--- config.mk ---
export PLATFORM = ihp-sg13g2
export DESIGN_NAME = fm_tap_ctrl_f1
export DESIGN_NICKNAME = d
export VERILOG_FILES = /design/src/rtl/fm_tap_ctrl_f1.sv
export SDC_FILE = /design/constraint.sdc
export NUM_CORES = 1
export LEC_CHECK = 0
export BUFFER_PORTS_ARGS = -buffer_cell sg13g2_buf_2
export CORE_UTILIZATION = 35
export CTS_CLUSTER_SIZE = 4
export DETAILED_ROUTE_END_ITERATION = 16
export HOLD_SLACK_MARGIN = 0.15
export SLEW_MARGIN = 30
export SYNTH_ARGS = -nofsm -noshare
export SYNTH_HDL_FRONTEND = slang
export SYNTH_SLANG_ARGS = --single-unit
--- constraint.sdc ---
create_clock -name clk -period 1.5 [get_ports clk]
set_clock_uncertainty 0.05 [all_clocks]
set_input_delay 0.225 -clock clk [delete_from_list [all_inputs] [get_ports clk]]
set_output_delay 0.225 -clock clk [all_outputs]
set_load 0.01 [all_outputs]
--- src/rtl/fm_tap_ctrl_f1.sv ---
`default_nettype none
// ============================================================================
//  Module   : fm_tap_ctrl_f1
//  Brief    : Delay-line tap search controller. Steps a 3-bit tap index up or
//             down on phase-detector samples, waiting a settle interval after
//             every tap change. It ends in LOCK on a balanced sample, or in
//             FAIL once its step budget is exhausted. The one-hot readback
//             from the tap decoder is cross-checked against the expected tap.
//  Revision : 1.0 - initial release
// ============================================================================
module fm_tap_ctrl_f1 #(
    parameter int SETTLE_CYC = 4
) (
    input  logic       clk,
    input  logic       rst_n,
    input  logic       start,
    input  logic       pd_valid,
    input  logic       pd_up,
    input  logic       pd_dn,
    input  logic [7:0] T_fb,
    output logic [2:0] Q,
    output logic [3:0] count,
    output logic [2:0] q_fb,
    output logic       busy,
    output logic       locked,
    output logic       fail,
    output logic       onehot_err
);

    localparam logic [3:0] c_SETTLE_LOAD = 4'(SETTLE_CYC);
    localparam logic [2:0] c_TAP_CENTER  = 3'd4;
    localparam logic [3:0] c_LAST_STEP   = 4'd5;
    localparam logic [3:0] c_FAIL_COUNT  = 4'd6;

    typedef enum logic [2:0] {
        ST_IDLE   = 3'd0,
        ST_SETTLE = 3'd1,
        ST_SAMPLE = 3'd2,
        ST_LOCK   = 3'd3,
        ST_FAIL   = 3'd4
    } state_t;

    state_t     r_state;
    state_t     w_state_nxt;
    logic [2:0] r_q;
    logic [2:0] w_q_nxt;
    logic [3:0] r_count;
    logic [3:0] w_count_nxt;
    logic [3:0] r_settle;
    logic [3:0] w_settle_nxt;
    logic       r_busy;
    logic       r_locked;
    logic       r_fail;
    logic       r_oh_err;
    logic       w_oh_err_nxt;
    logic       w_restart;

    logic [2:0] w_qfb;
    logic       w_onehot;
    logic [2:0] w_exp_tap;
    logic       w_chk_en;
    logic       w_mismatch;

    // Readback priority encoder: highest set bit wins, zero when nothing is set
    always_comb begin
        w_qfb = 3'd0;
        for (int i = 0; i < 8; i++) begin
            if (T_fb[i]) begin
                w_qfb = 3'(i);
            end
        end
    end

    // Readback consistency: decoder falls back to the centre tap once the
    // step budget is blown, so the expected tap follows that rule
    always_comb begin
        w_onehot   = (T_fb != 8'd0) && ((T_fb & (T_fb - 8'd1)) == 8'd0);
        w_exp_tap  = (r_count > c_LAST_STEP) ? c_TAP_CENTER : r_q;
        w_chk_en   = (r_state == ST_SAMPLE) || (r_state == ST_LOCK) ||
                     (r_state == ST_FAIL);
        w_mismatch = !w_onehot || (w_qfb != w_exp_tap);
    end

    // Next-state and datapath decisions
    always_comb begin
        w_state_nxt  = r_state;
        w_q_nxt      = r_q;
        w_count_nxt  = r_count;
        w_settle_nxt = r_settle;
        w_restart    = 1'b0;

        case (r_state)
            ST_IDLE, ST_LOCK, ST_FAIL: begin
                if (start) begin
                    w_restart = 1'b1;
                end
            end

            ST_SETTLE: begin
                // pd_valid is deliberately ignored while the line settles
                if (r_settle > 4'd1) begin
                    w_settle_nxt = r_settle - 4'd1;
                end else begin
                    w_settle_nxt = 4'd0;
                    w_state_nxt  = ST_SAMPLE;
                end
            end

            ST_SAMPLE: begin
                if (pd_valid) begin
                    if (pd_up != pd_dn) begin
                        if (r_count >= c_LAST_STEP) begin
                            // Budget exhausted: tap frozen, counter capped
                            w_count_nxt = c_FAIL_COUNT;
                            w_state_nxt = ST_FAIL;
                        end else begin
                            w_count_nxt  = r_count + 4'd1;
                            w_settle_nxt = c_SETTLE_LOAD;
                            w_state_nxt  = ST_SETTLE;
                            if (pd_up) begin
                                w_q_nxt = (r_q == 3'd7) ? r_q : r_q + 3'd1;
                            end else begin
                                w_q_nxt = (r_q == 3'd0) ? r_q : r_q - 3'd1;
                            end
                        end
                    end else begin
                        w_state_nxt = ST_LOCK;
                    end
                end
            end

            default: begin
                w_state_nxt = ST_IDLE;
            end
        endcase

        if (w_restart) begin
            w_state_nxt  = ST_SETTLE;
            w_q_nxt      = c_TAP_CENTER;
            w_count_nxt  = 4'd0;
            w_settle_nxt = c_SETTLE_LOAD;
        end

        // Sticky error: cleared only by an accepted start
        if (w_restart) begin
            w_oh_err_nxt = 1'b0;
        end else begin
            w_oh_err_nxt = r_oh_err | (w_chk_en & w_mismatch);
        end
    end

    // State, datapath and registered status outputs
    always_ff @(posedge clk or negedge rst_n) begin
        if (!rst_n) begin
            r_state  <= ST_IDLE;
            r_q      <= c_TAP_CENTER;
            r_count  <= 4'd0;
            r_settle <= 4'd0;
            r_busy   <= 1'b0;
            r_locked <= 1'b0;
            r_fail   <= 1'b0;
            r_oh_err <= 1'b0;
        end else begin
            r_state  <= w_state_nxt;
            r_q      <= w_q_nxt;
            r_count  <= w_count_nxt;
            r_settle <= w_settle_nxt;
            r_busy   <= (w_state_nxt == ST_SETTLE) || (w_state_nxt == ST_SAMPLE);
            r_locked <= (w_state_nxt == ST_LOCK);
            r_fail   <= (w_state_nxt == ST_FAIL);
            r_oh_err <= w_oh_err_nxt;
        end
    end

    assign Q          = r_q;
    assign count      = r_count;
    assign q_fb       = w_qfb;
    assign busy       = r_busy;
    assign locked     = r_locked;
    assign fail       = r_fail;
    assign onehot_err = r_oh_err;

endmodule
`default_nettype wire

==> flow_summary_export.csv, run 1 <==
group,metric,value,unit
run_status,status,"completed",
layout,nNetsFinal,191,
setup_path,crit_fanout,7,
worst_hold_path,min_to,"busy",
global_route,grt_pass1_wl,6090,um
sta,rsz0062_at_grt,"false",
die,initial_core_util,0.368,
global_route,antenna_found_initial,0,
yosys,synth_seq_cells,16,
routing,drc_errors,0,
setup_path,critical_path_class,"flop to flop",
yosys,synth_largest_area_cell,"dfrbpq_1",
routing,routed_wl,3830,um
clock_tree,clock-sinks,16,
routing,ant_nets,0,
sta,worstMarginPinSlew,0.331,ns
layout,antenna_cells,0,
placed_design,port-buffer-count,26,
yosys,synthFlopType,"dfrbpq_1",
clock_tree,cts_max_path_buffers,2,
setup_path,worstPathArrival,1.19,ns
yosys,syn_nets,156,
yosys,synthTopCellsByCount,"dfrbpq_1, nor2_1, a21oi_1, o21ai_1, nand2_1",
clock_tree,cts_setup_buffers,0,
power,p_leak,199,nW
clock_tree,clockRootBuffer,"buf_4",
clock_tree,numCtsBuffers,5,
routing,num_vias,1026,
die,nWellTaps,0,
yosys,synth_area_leaders,"dfrbpq_1, a21oi_1, o21ai_1",
global_route,overflow,0,
yosys,syn_area,1980,um^2
die,rows,19,
die,ios,28,
run,maxCapViolations,0,
routing,drt_iter0_drc,30,
sta,hold_viol,0,
worst_hold_path,hold_path_depth,3,
setup_path,reg2reg_to,"Q[1]",
placed_design,gp_routability_congestion,0.497,
sta,tns,0,ns
clock_tree,clk_latency,0.18,ns
clock_tree,cts_max_level,2,
sta,drv_fanout,0,
sta,whs,0.210,ns
clock_tree,clk_pin_slew,0.04,ns
clock_tree,cts-hold-fix-buffers,0,
sta,period_minus_slack,1.18,ns
setup_path,required,1.52,ns
worst_hold_path,hold_path.class,"input pin to flop",
placed_design,dp_hpwl,3150,um
layout,drive_above_1_share,0.189,
die,dieArea,12200,um^2
die,fp.coreArea,5380,um^2
setup_path,reg2regPathDepth,5,
sta,fin_crit_sh,0.785,
yosys,synth_cells,142,
power,power_density,708,nW/um^2
yosys,synth_top_area_frac,0.396,
global_route,grt_max_degree,9,
clock_tree,cts_tree,"built",
clock_tree,cts_resized,0,
sta,timing.fmax,849,MHz
worst_hold_path,hold_start,"start",
setup_path,endpoint_kind,"flop",
routing,routedWlPerCell,21.9,um
sta,max-slew-margin-rel,0.868,
power,vdd_ir_drop_max,4.89,mV
routing,via_per_inst,5.86,
yosys,syn_area_per_cell,14.0,um^2
sta,final-setup-viol-count,0,
layout,syn2layout_area_growth,15.3,%
die,dieHeight,110,um
yosys,synth_cell_types,28,
global_route,grt_pass1_vias,1041,
setup_path,startpoint_type,"flop",
setup_path,worstReg2RegStart,"r_state[1]",
yosys,yosys_warnings,1,
die,die_w,110,um
routing,firstDrtPassIters,4,
sta,slew_violations,0,
global_route,grt_usage,0.0453,
yosys,yosysSeqAreaShare,0.396,
setup_path,regToRegSetupSlack,0.32,ns
[stage by stage]
| stage | utilization | worst slack, ns | area, um^2 | cells | power, mW |
|---|---|---|---|---|---|
| 2_1_floorplan | - | 0.387 | 1980 | 142 | 1.24 |
| 3_3_place_gp | 0.411 | 0.252 | 2210 | 170 | 1.40 |
| 3_5_place_dp | 0.411 | 0.213 | 2210 | 170 | 1.41 |
| 4_1_cts | 0.425 | 0.326 | 2280 | 175 | 1.63 |
| 5_1_grt | 0.425 | 0.235 | 2280 | 175 | 1.73 |
| 6_report | 0.425 | 0.322 | 2280 | 175 | 1.62 |
[critical path, cell delays in order, from the launching register on]
cell and delay [ns]:
dfrbpq_1 0.18, nor2b_1 0.21, and4_1 0.29, nand4_1 0.15, xor2_1 0.13, nor2_2 0.05
[worst max-delay path by stage]
stage | startpoint | endpoint | slack [ns] | cells past startpoint
floorplan | pd_dn | Q[1] | 0.39 | 6
global placement | pd_up | Q[1] | 0.25 | 6
detailed placement | pd_up | Q[1] | 0.21 | 6
CTS | r_state[1] | Q[1] | 0.33 | 5
global route | r_state[1] | Q[1] | 0.24 | 5
finish | r_state[1] | Q[1] | 0.32 | 5
[report_power, final]
part / internal (mW) / total (mW) / switching, mW
clock network: 0.122 / 0.215 / 0.0932
logic: 0.253 / 0.546 / 0.293
registers: 0.774 / 0.857 / 0.0836
[layout make-up]
type                       count  area, um^2
timing repair buffer          33         287
multi-input combinational    111        1090
sequential                    16         784
inverter                       9        49.0
clock buffer                   5        72.6
tie                            1        7.26
fill                         362        3090
[per-layer routing]
metal   track usage  share of wire  routed length [um]  vias up
Metal5            0              0                   0        -
Metal4            0         0.0094                  36        0
Metal3       0.0666           0.42                1590       10
Metal2        0.122           0.57                2200      443
Metal1            -              -                   -      573
[cells in the final DEF (no fill, tap or decap)]
cell	synthesis	routed
nor4_1	1	1
nor2_1	16	16
a221oi_1	5	5
or2_1	3	3
nand3_1	3	3
and2_1	3	3
a21o_1	2	2
nand3b_1	1	1
dfrbpq_1	16	16
nor2_2	2	2
a21oi_1	13	13
xor2_1	4	4
tielo	1	1
and4_1	4	4
buf_4	0	5
buf_2	2	26
nand4_1	2	2
nand2_1	11	11
o21ai_1	13	13
nand2b_1	9	9
a22oi_1	3	3
nor3_1	5	5
or4_1	1	1
inv_1	9	9
buf_1	2	7
mux2_1	1	1
nor2b_1	6	6
xnor2_1	3	3
[logic make-up after synthesis]
logic type                after synthesis  synth area share
xor gates and xnor gates                7            0.0513
muxes                                   1           0.00916
DFF                                    16             0.396
and+or+nand+nor                        67             0.302
other                                   1           0.00366
AOI/OAI and AO/OA                      36             0.185
buffers and inverters                  14            0.0531
[registers in the layout (all words and copies together) (netlist names)]
register / count
count: 3
Q: 3
fail: 1
r_settle: 4
onehot_err: 1
r_state: 2
locked: 1
busy: 1
Power figures use the tool's default switching activity.
==> inputs of run 2 (changes only) <==
- clock period: 1.5 -> 1 ns (I/O delays scaled with it)
==> run 2 against run 1 <==
  * The run now ends with negative setup slack unresolved
  * Power grew 68%
  * Worst setup slack got worse by 0.32 ns
  * Critical path depth up 1
  * Final area increased by 17%
  * Count of clock-buffer cells in the layout up 3
  * Sequential share of layout area shrank 4.4 points
  * Final cell count up 23%
  * Worst hold slack got worse by 0.014 ns
  * Routed wire length increased by 14%
  * Clock power up 74%
  * Die area did not move
  * Largest power group unchanged
==> flow_summary_export.csv, run 2 (same netlist as run 1, synthesis figures left out) <==
group,metric,value,unit
routing,drc_errors,0,
die,initial_core_util,0.368,
clock_tree,clk_pin_slew,0.04,ns
die,ios,28,
setup_path,endpoint_kind,"flop",
worst_hold_path,hold_path.class,"input pin to flop",
worst_hold_path,hold_start,"start",
sta,max-slew-margin-rel,0.911,
sta,drv_fanout,0,
run_status,violations,"negative setup slack",
layout,drive_above_1_share,0.269,
sta,rsz0062_at_grt,"true",
routing,routed_wl,4350,um
placed_design,place_area,2490,um^2
layout,antenna_cells,0,
die,dieArea,12200,um^2
setup_path,reg2reg_to,"r_settle[2]",
die,fp.coreArea,5380,um^2
placed_design,dp_hpwl,3580,um
setup_path,cpMostUsedCell,"o21ai_1",
sta,fin_crit_sh,1.00,
setup_path,worstPathArrival,1.02,ns
layout,final_common_cell,"buf_1",
layout,top_register,"r_settle",
routing,num_vias,1165,
setup_path,required,1.02,ns
run,maxCapViolations,0,
worst_hold_path,min_to,"onehot_err",
routing,firstDrtPassIters,4,
layout,fin_area,2660,um^2
die,die_w,110,um
layout,fillers,349,
power,vdd_ir_drop_max,10.1,mV
layout,seqCellArea,797,um^2
sta,tns,-0.00470,ns
clock_tree,cts_tree,"built",
die,dieHeight,110,um
sta,worstMarginPinSlew,0.224,ns
global_route,grt_usage,0.0508,
layout,multi_input_area,1120,um^2
routing,ant_nets,0,
sta,worst_slack,-0.00306,ns
sta,final-setup-viol-count,2,
clock_tree,clockRootBuffer,"buf_4",
worst_hold_path,hold_path_depth,4,
setup_path,startpoint_type,"flop",
layout,final_cell_mix,"buf_1, buf_2, nor2_1, o21ai_1, a21oi_1",
clock_tree,cts_max_level,2,
clock_tree,numCtsBuffers,5,
global_route,grt_pass1_vias,1181,
power,p_leak,179,nW
setup_path,slowest_stage,"dfrbpq_2",
sta,period_minus_slack,1.00,ns
setup_path,reg2regPathDepth,6,
power,power_density,1020,nW/um^2
global_route,grt_pass1_wl,6970,um
setup_path,worstReg2RegStart,"r_state[1]",
routing,drt_iter0_drc,31,
sta,hold_viol,0,
sta,slew_violations,0,
setup_path,regToRegSetupSlack,-0.003,ns
setup_path,crit_chain,"nor2b_2, and4_1, a221oi_1, buf_2, o21ai_1, o21ai_1",
placed_design,gp_routability_congestion,0.505,
sta,timing.fmax,997,MHz
run_status,status,"complete, but fails checks",
global_route,grt_max_degree,9,
setup_path,critical_path_class,"flop to flop",
global_route,antenna_found_initial,0,
routing,routedWlPerCell,20.1,um
layout,syn2layout_area_growth,34.3,%
die,rows,19,
routing,via_per_inst,5.39,
clock_tree,cts_max_path_buffers,2,
layout,largest_reg_flops,4,
placed_design,port-buffer-count,26,
clock_tree,clk_latency,0.18,ns
setup_path,crit_fanout,5,
layout,nNetsFinal,229,
die,nWellTaps,0,
global_route,overflow,0,
setup_path,slowest_delay,0.20,ns
clock_tree,clock-sinks,16,
run 2: cell count changes in the layout (fill, tap and decap cells not counted), moves of 2 or more:
cell | before | now
a21oi_1 | 13 | 11
buf_2 | 26 | 35
dfrbpq_1 | 16 | 9
dfrbpq_2 | 0 | 7
a21oi_2 | 0 | 2
nor2b_1 | 6 | 4
nor2b_2 | 0 | 2
buf_1 | 7 | 38
run 2: worst max-delay path: cells and delay by family (launching register included):
family,cells,cell delay [ns]
simple gates,2,0.28
buf+inv,1,0.12
compound gates,3,0.23
flops,1,0.20
run 2: area by class of cell:
cell class / instances / share of cell area
timing repair buffer: 71 / 0.224
tie: 1 / 0.00273
multi-input combinational: 111 / 0.421
inverter: 9 / 0.0184
sequential: 16 / 0.299
clock buffer: 8 / 0.0354
run 2: worst max path at each step:
stage	to	cells after the start	slack (ns)	start
3_3_place_gp	count[1]	7	-0.05	pd_up
5_1_grt	count[1]	6	-0.06	r_state[1]
3_5_place_dp	count[1]	7	-0.11	pd_up
6_report	r_settle[2]	6	-0.003	r_state[1]
4_1_cts	count[1]	6	-0.0007	r_state[1]
2_1_floorplan	r_settle[2]	5	-0.05	count[1]
run 2: timing repair:
item / in CTS / in global routing
resized for setup: 7 / 10
endpoints found under the setup margin: 11 / 13
cloned: 0 / 0
setup buffers: 3 / 5
pin swaps: 3 / 9
hold buffers: 0 / 0
run 2: through the flow:
| step | hold slack (ns) | worst slack, ns | utilization | power, mW | cells |
|---|---|---|---|---|---|
| final | 0.196 | -0.00306 | 0.495 | 2.73 | 216 |
| after global routing | 0.205 | -0.0557 | 0.495 | 2.91 | 216 |
| after CTS | 0.191 | -0.000748 | 0.485 | 2.69 | 213 |
| after detailed placement | 0.234 | -0.112 | 0.464 | 2.29 | 204 |
| after global placement | 0.234 | -0.0532 | 0.464 | 2.27 | 204 |
| after floorplan | 0.196 | -0.0518 | - | 1.88 | 142 |
run 2: layer usage:
| layer | routed length, um | track usage | vias to the layer above |
|---|---|---|---|
| Metal1 | - | - | 651 |
| Metal2 | 2450 | 0.128 | 502 |
| Metal3 | 1860 | 0.0810 | 12 |
| Metal4 | 44 | 0 | 0 |
| Metal5 | 0 | 0 | - |
run 2: power breakdown:
part           internal [mW]  switching, mW
Clock                  0.217          0.157
Sequential              1.17          0.101
Combinational          0.533          0.544
Total                   1.92          0.801
==> inputs of run 3 (changes only) <==
- CTS_BUF_LIST: unset -> sg13g2_buf_8
==> run 3 against run 2 <==
  * The run still ends with negative setup slack unresolved
  * Clock power up 51%
  * Flip-flop and latch count unchanged
  * Routed wire length up 1.4%
  * Critical endpoint is now Q[0]
  * Die area unchanged
  * Non-clock buffer count up 6
  * Sequential share of layout area down 1.3 points
  * Worst setup slack about the same
  * Highest routed layer unchanged
  * Critical path depth unchanged
==> flow_summary_export.csv, run 3 (same netlist as run 1, synthesis figures left out) <==
group,metric,value,unit
routing,routed_wl,4410,um
routing,drt_iter0_drc,40,
layout,nNetsFinal,235,
clock_tree,cts_max_path_buffers,2,
clock_tree,clk_pin_slew,0.02,ns
routing,via_per_inst,5.38,
setup_path,critical_path_class,"flop to flop",
sta,period_minus_slack,1.00,ns
sta,final-setup-viol-count,2,
worst_hold_path,hold_start,"r_settle[3]",
run_status,status,"complete, but fails checks",
run_status,violations,"negative setup slack",
sta,worstMarginPinSlew,0.220,ns
setup_path,required,0.97,ns
power,comb_power_share,0.385,
setup_path,endpoint_kind,"flop",
global_route,grt_max_degree,9,
setup_path,slowest_stage,"dfrbpq_2",
power,vdd_ir_drop_max,10.1,mV
setup_path,crit_fanout,4,
layout,largest_reg_flops,4,
global_route,grt_pass1_vias,1195,
sta,fin_crit_sh,1.00,
die,fp.coreArea,5380,um^2
setup_path,worstReg2RegStart,"r_state[1]",
placed_design,dp_hpwl,3580,um
routing,firstDrtPassIters,4,
power,p_sw,0.856,mW
clock_tree,clockRootBuffer,"buf_8",
routing,num_vias,1195,
sta,drv_fanout,0,
sta,tns,-0.00590,ns
layout,top_register,"r_settle",
power,power_density,1080,nW/um^2
routing,ant_nets,0,
sta,whs,0.238,ns
worst_hold_path,hold_path.class,"flop to flop",
clock_tree,cts-hold-fix-buffers,0,
placed_design,place_area,2490,um^2
power,power_frac_clock,0.188,
routing,routedWlPerCell,19.9,um
setup_path,startpoint_type,"flop",
global_route,grt_pass1_wl,7040,um
global_route,grt_usage,0.0515,
clock_tree,clock-sinks,16,
layout,fillers,333,
die,ios,28,
layout,final_cell_mix,"buf_1, buf_2, o21ai_1, nor2_1, inv_1",
sta,max-slew-margin-rel,0.912,
clock_tree,clk_latency,0.14,ns
layout,fin_area,2780,um^2
placed_design,pre_cts_ws,-0.112,ns
global_route,overflow,0,
setup_path,cp-startpoint,"r_state[1]",
layout,syn2layout_area_growth,40.2,%
setup_path,slowest_delay,0.20,ns
power,p_int,2.13,mW
layout,final_common_cell,"buf_1",
setup_path,crit_chain,"nor2b_2, and4_2, buf_1, nand3_1, xor2_1, nor2_1",
die,nWellTaps,0,
sta,slew_violations,0,
clock_tree,numCtsBuffers,5,
run,maxCapViolations,0,
clock_tree,cts_max_level,2,
placed_design,gp_routability_congestion,0.505,
power,switching_share,0.286,
power,p_leak,176,nW
global_route,antenna_found_initial,0,
die,dieArea,12200,um^2
die,rows,19,
die,die_w,110,um
sta,hold_viol,0,
setup_path,regToRegSetupSlack,-0.003,ns
sta,worst_slack,-0.00316,ns
power,sequentialPowerShare,0.427,
layout,antenna_cells,0,
layout,drive_above_1_share,0.275,
setup_path,worstPathArrival,0.97,ns
clock_tree,cts_tree,"built",
die,dieHeight,110,um
sta,rsz0062_at_grt,"true",
die,initial_core_util,0.368,
placed_design,port-buffer-count,26,
routing,drc_errors,0,
sta,timing.fmax,997,MHz
run 3: changes by cell type in the layout (fill, tap and decap cells not counted), sizes merged:
| cell | delta |
|---|---|
| buf | +3 |
| inv | +3 |
run 3: power by group through the flow:
stage	Sequential [mW]	Clock [mW]	Combinational (mW)
2_1_floorplan	1.28	0	0.598
3_3_place_gp	1.27	0	0.998
3_5_place_dp	1.27	0	1.01
4_1_cts	1.27	0.577	1.06
5_1_grt	1.30	0.603	1.27
6_report	1.28	0.563	1.15
run 3: layout make-up:
class / count / area (um^2) / area share
sequential: 16 / 797 / 0.287
clock buffer: 5 / 118 / 0.0425
multi-input combinational: 111 / 1130 / 0.406
clock inverter: 3 / 16.3 / 0.00588
inverter: 9 / 49.0 / 0.0176
timing repair buffer: 77 / 664 / 0.239
tie: 1 / 7.26 / 0.00261
run 3: timing repair:
action | 4_1_cts | 5_1_grt
setup endpoints to repair | 11 | 13
setup buffers | 6 | 8
pin swaps | 3 | 13
resized for setup | 7 | 16
run 3: path summary, 6_finish.rpt:
| path | to | cells past startpoint |
|---|---|---|
| worst max-delay path | Q[0] | 6 |
| worst min-delay path | r_settle[3] | 1 |
| worst max register to register | Q[0] | 6 |
| worst min register to register | r_settle[3] | 1 |
| max in group asynchronous | count[0] | 2 |
| min in group asynchronous | fail | 2 |
run 3: worst max-delay path, delay by kind of cell (launching register included):
family | cells | cell delay (ns)
XOR/XNOR | 1 | 0.11
buffers and inverters | 1 | 0.08
flip-flops | 1 | 0.20
AND/OR/NAND/NOR | 4 | 0.44
run 3: layer usage:
layer	global-route usage	routed length (um)	vias up
Metal4	0	55	0
Metal3	0.0810	1890	14
Metal2	0.131	2470	517
Metal5	0	0	-
Metal1	-	-	664
run 3: per-stage QoR:
stage / std cells / power, mW / util
2_1_floorplan: 142 / 1.88 / -
3_3_place_gp: 204 / 2.27 / 0.464
3_5_place_dp: 204 / 2.29 / 0.464
4_1_cts: 216 / 2.91 / 0.497
5_1_grt: 222 / 3.18 / 0.517
6_report: 222 / 2.99 / 0.517
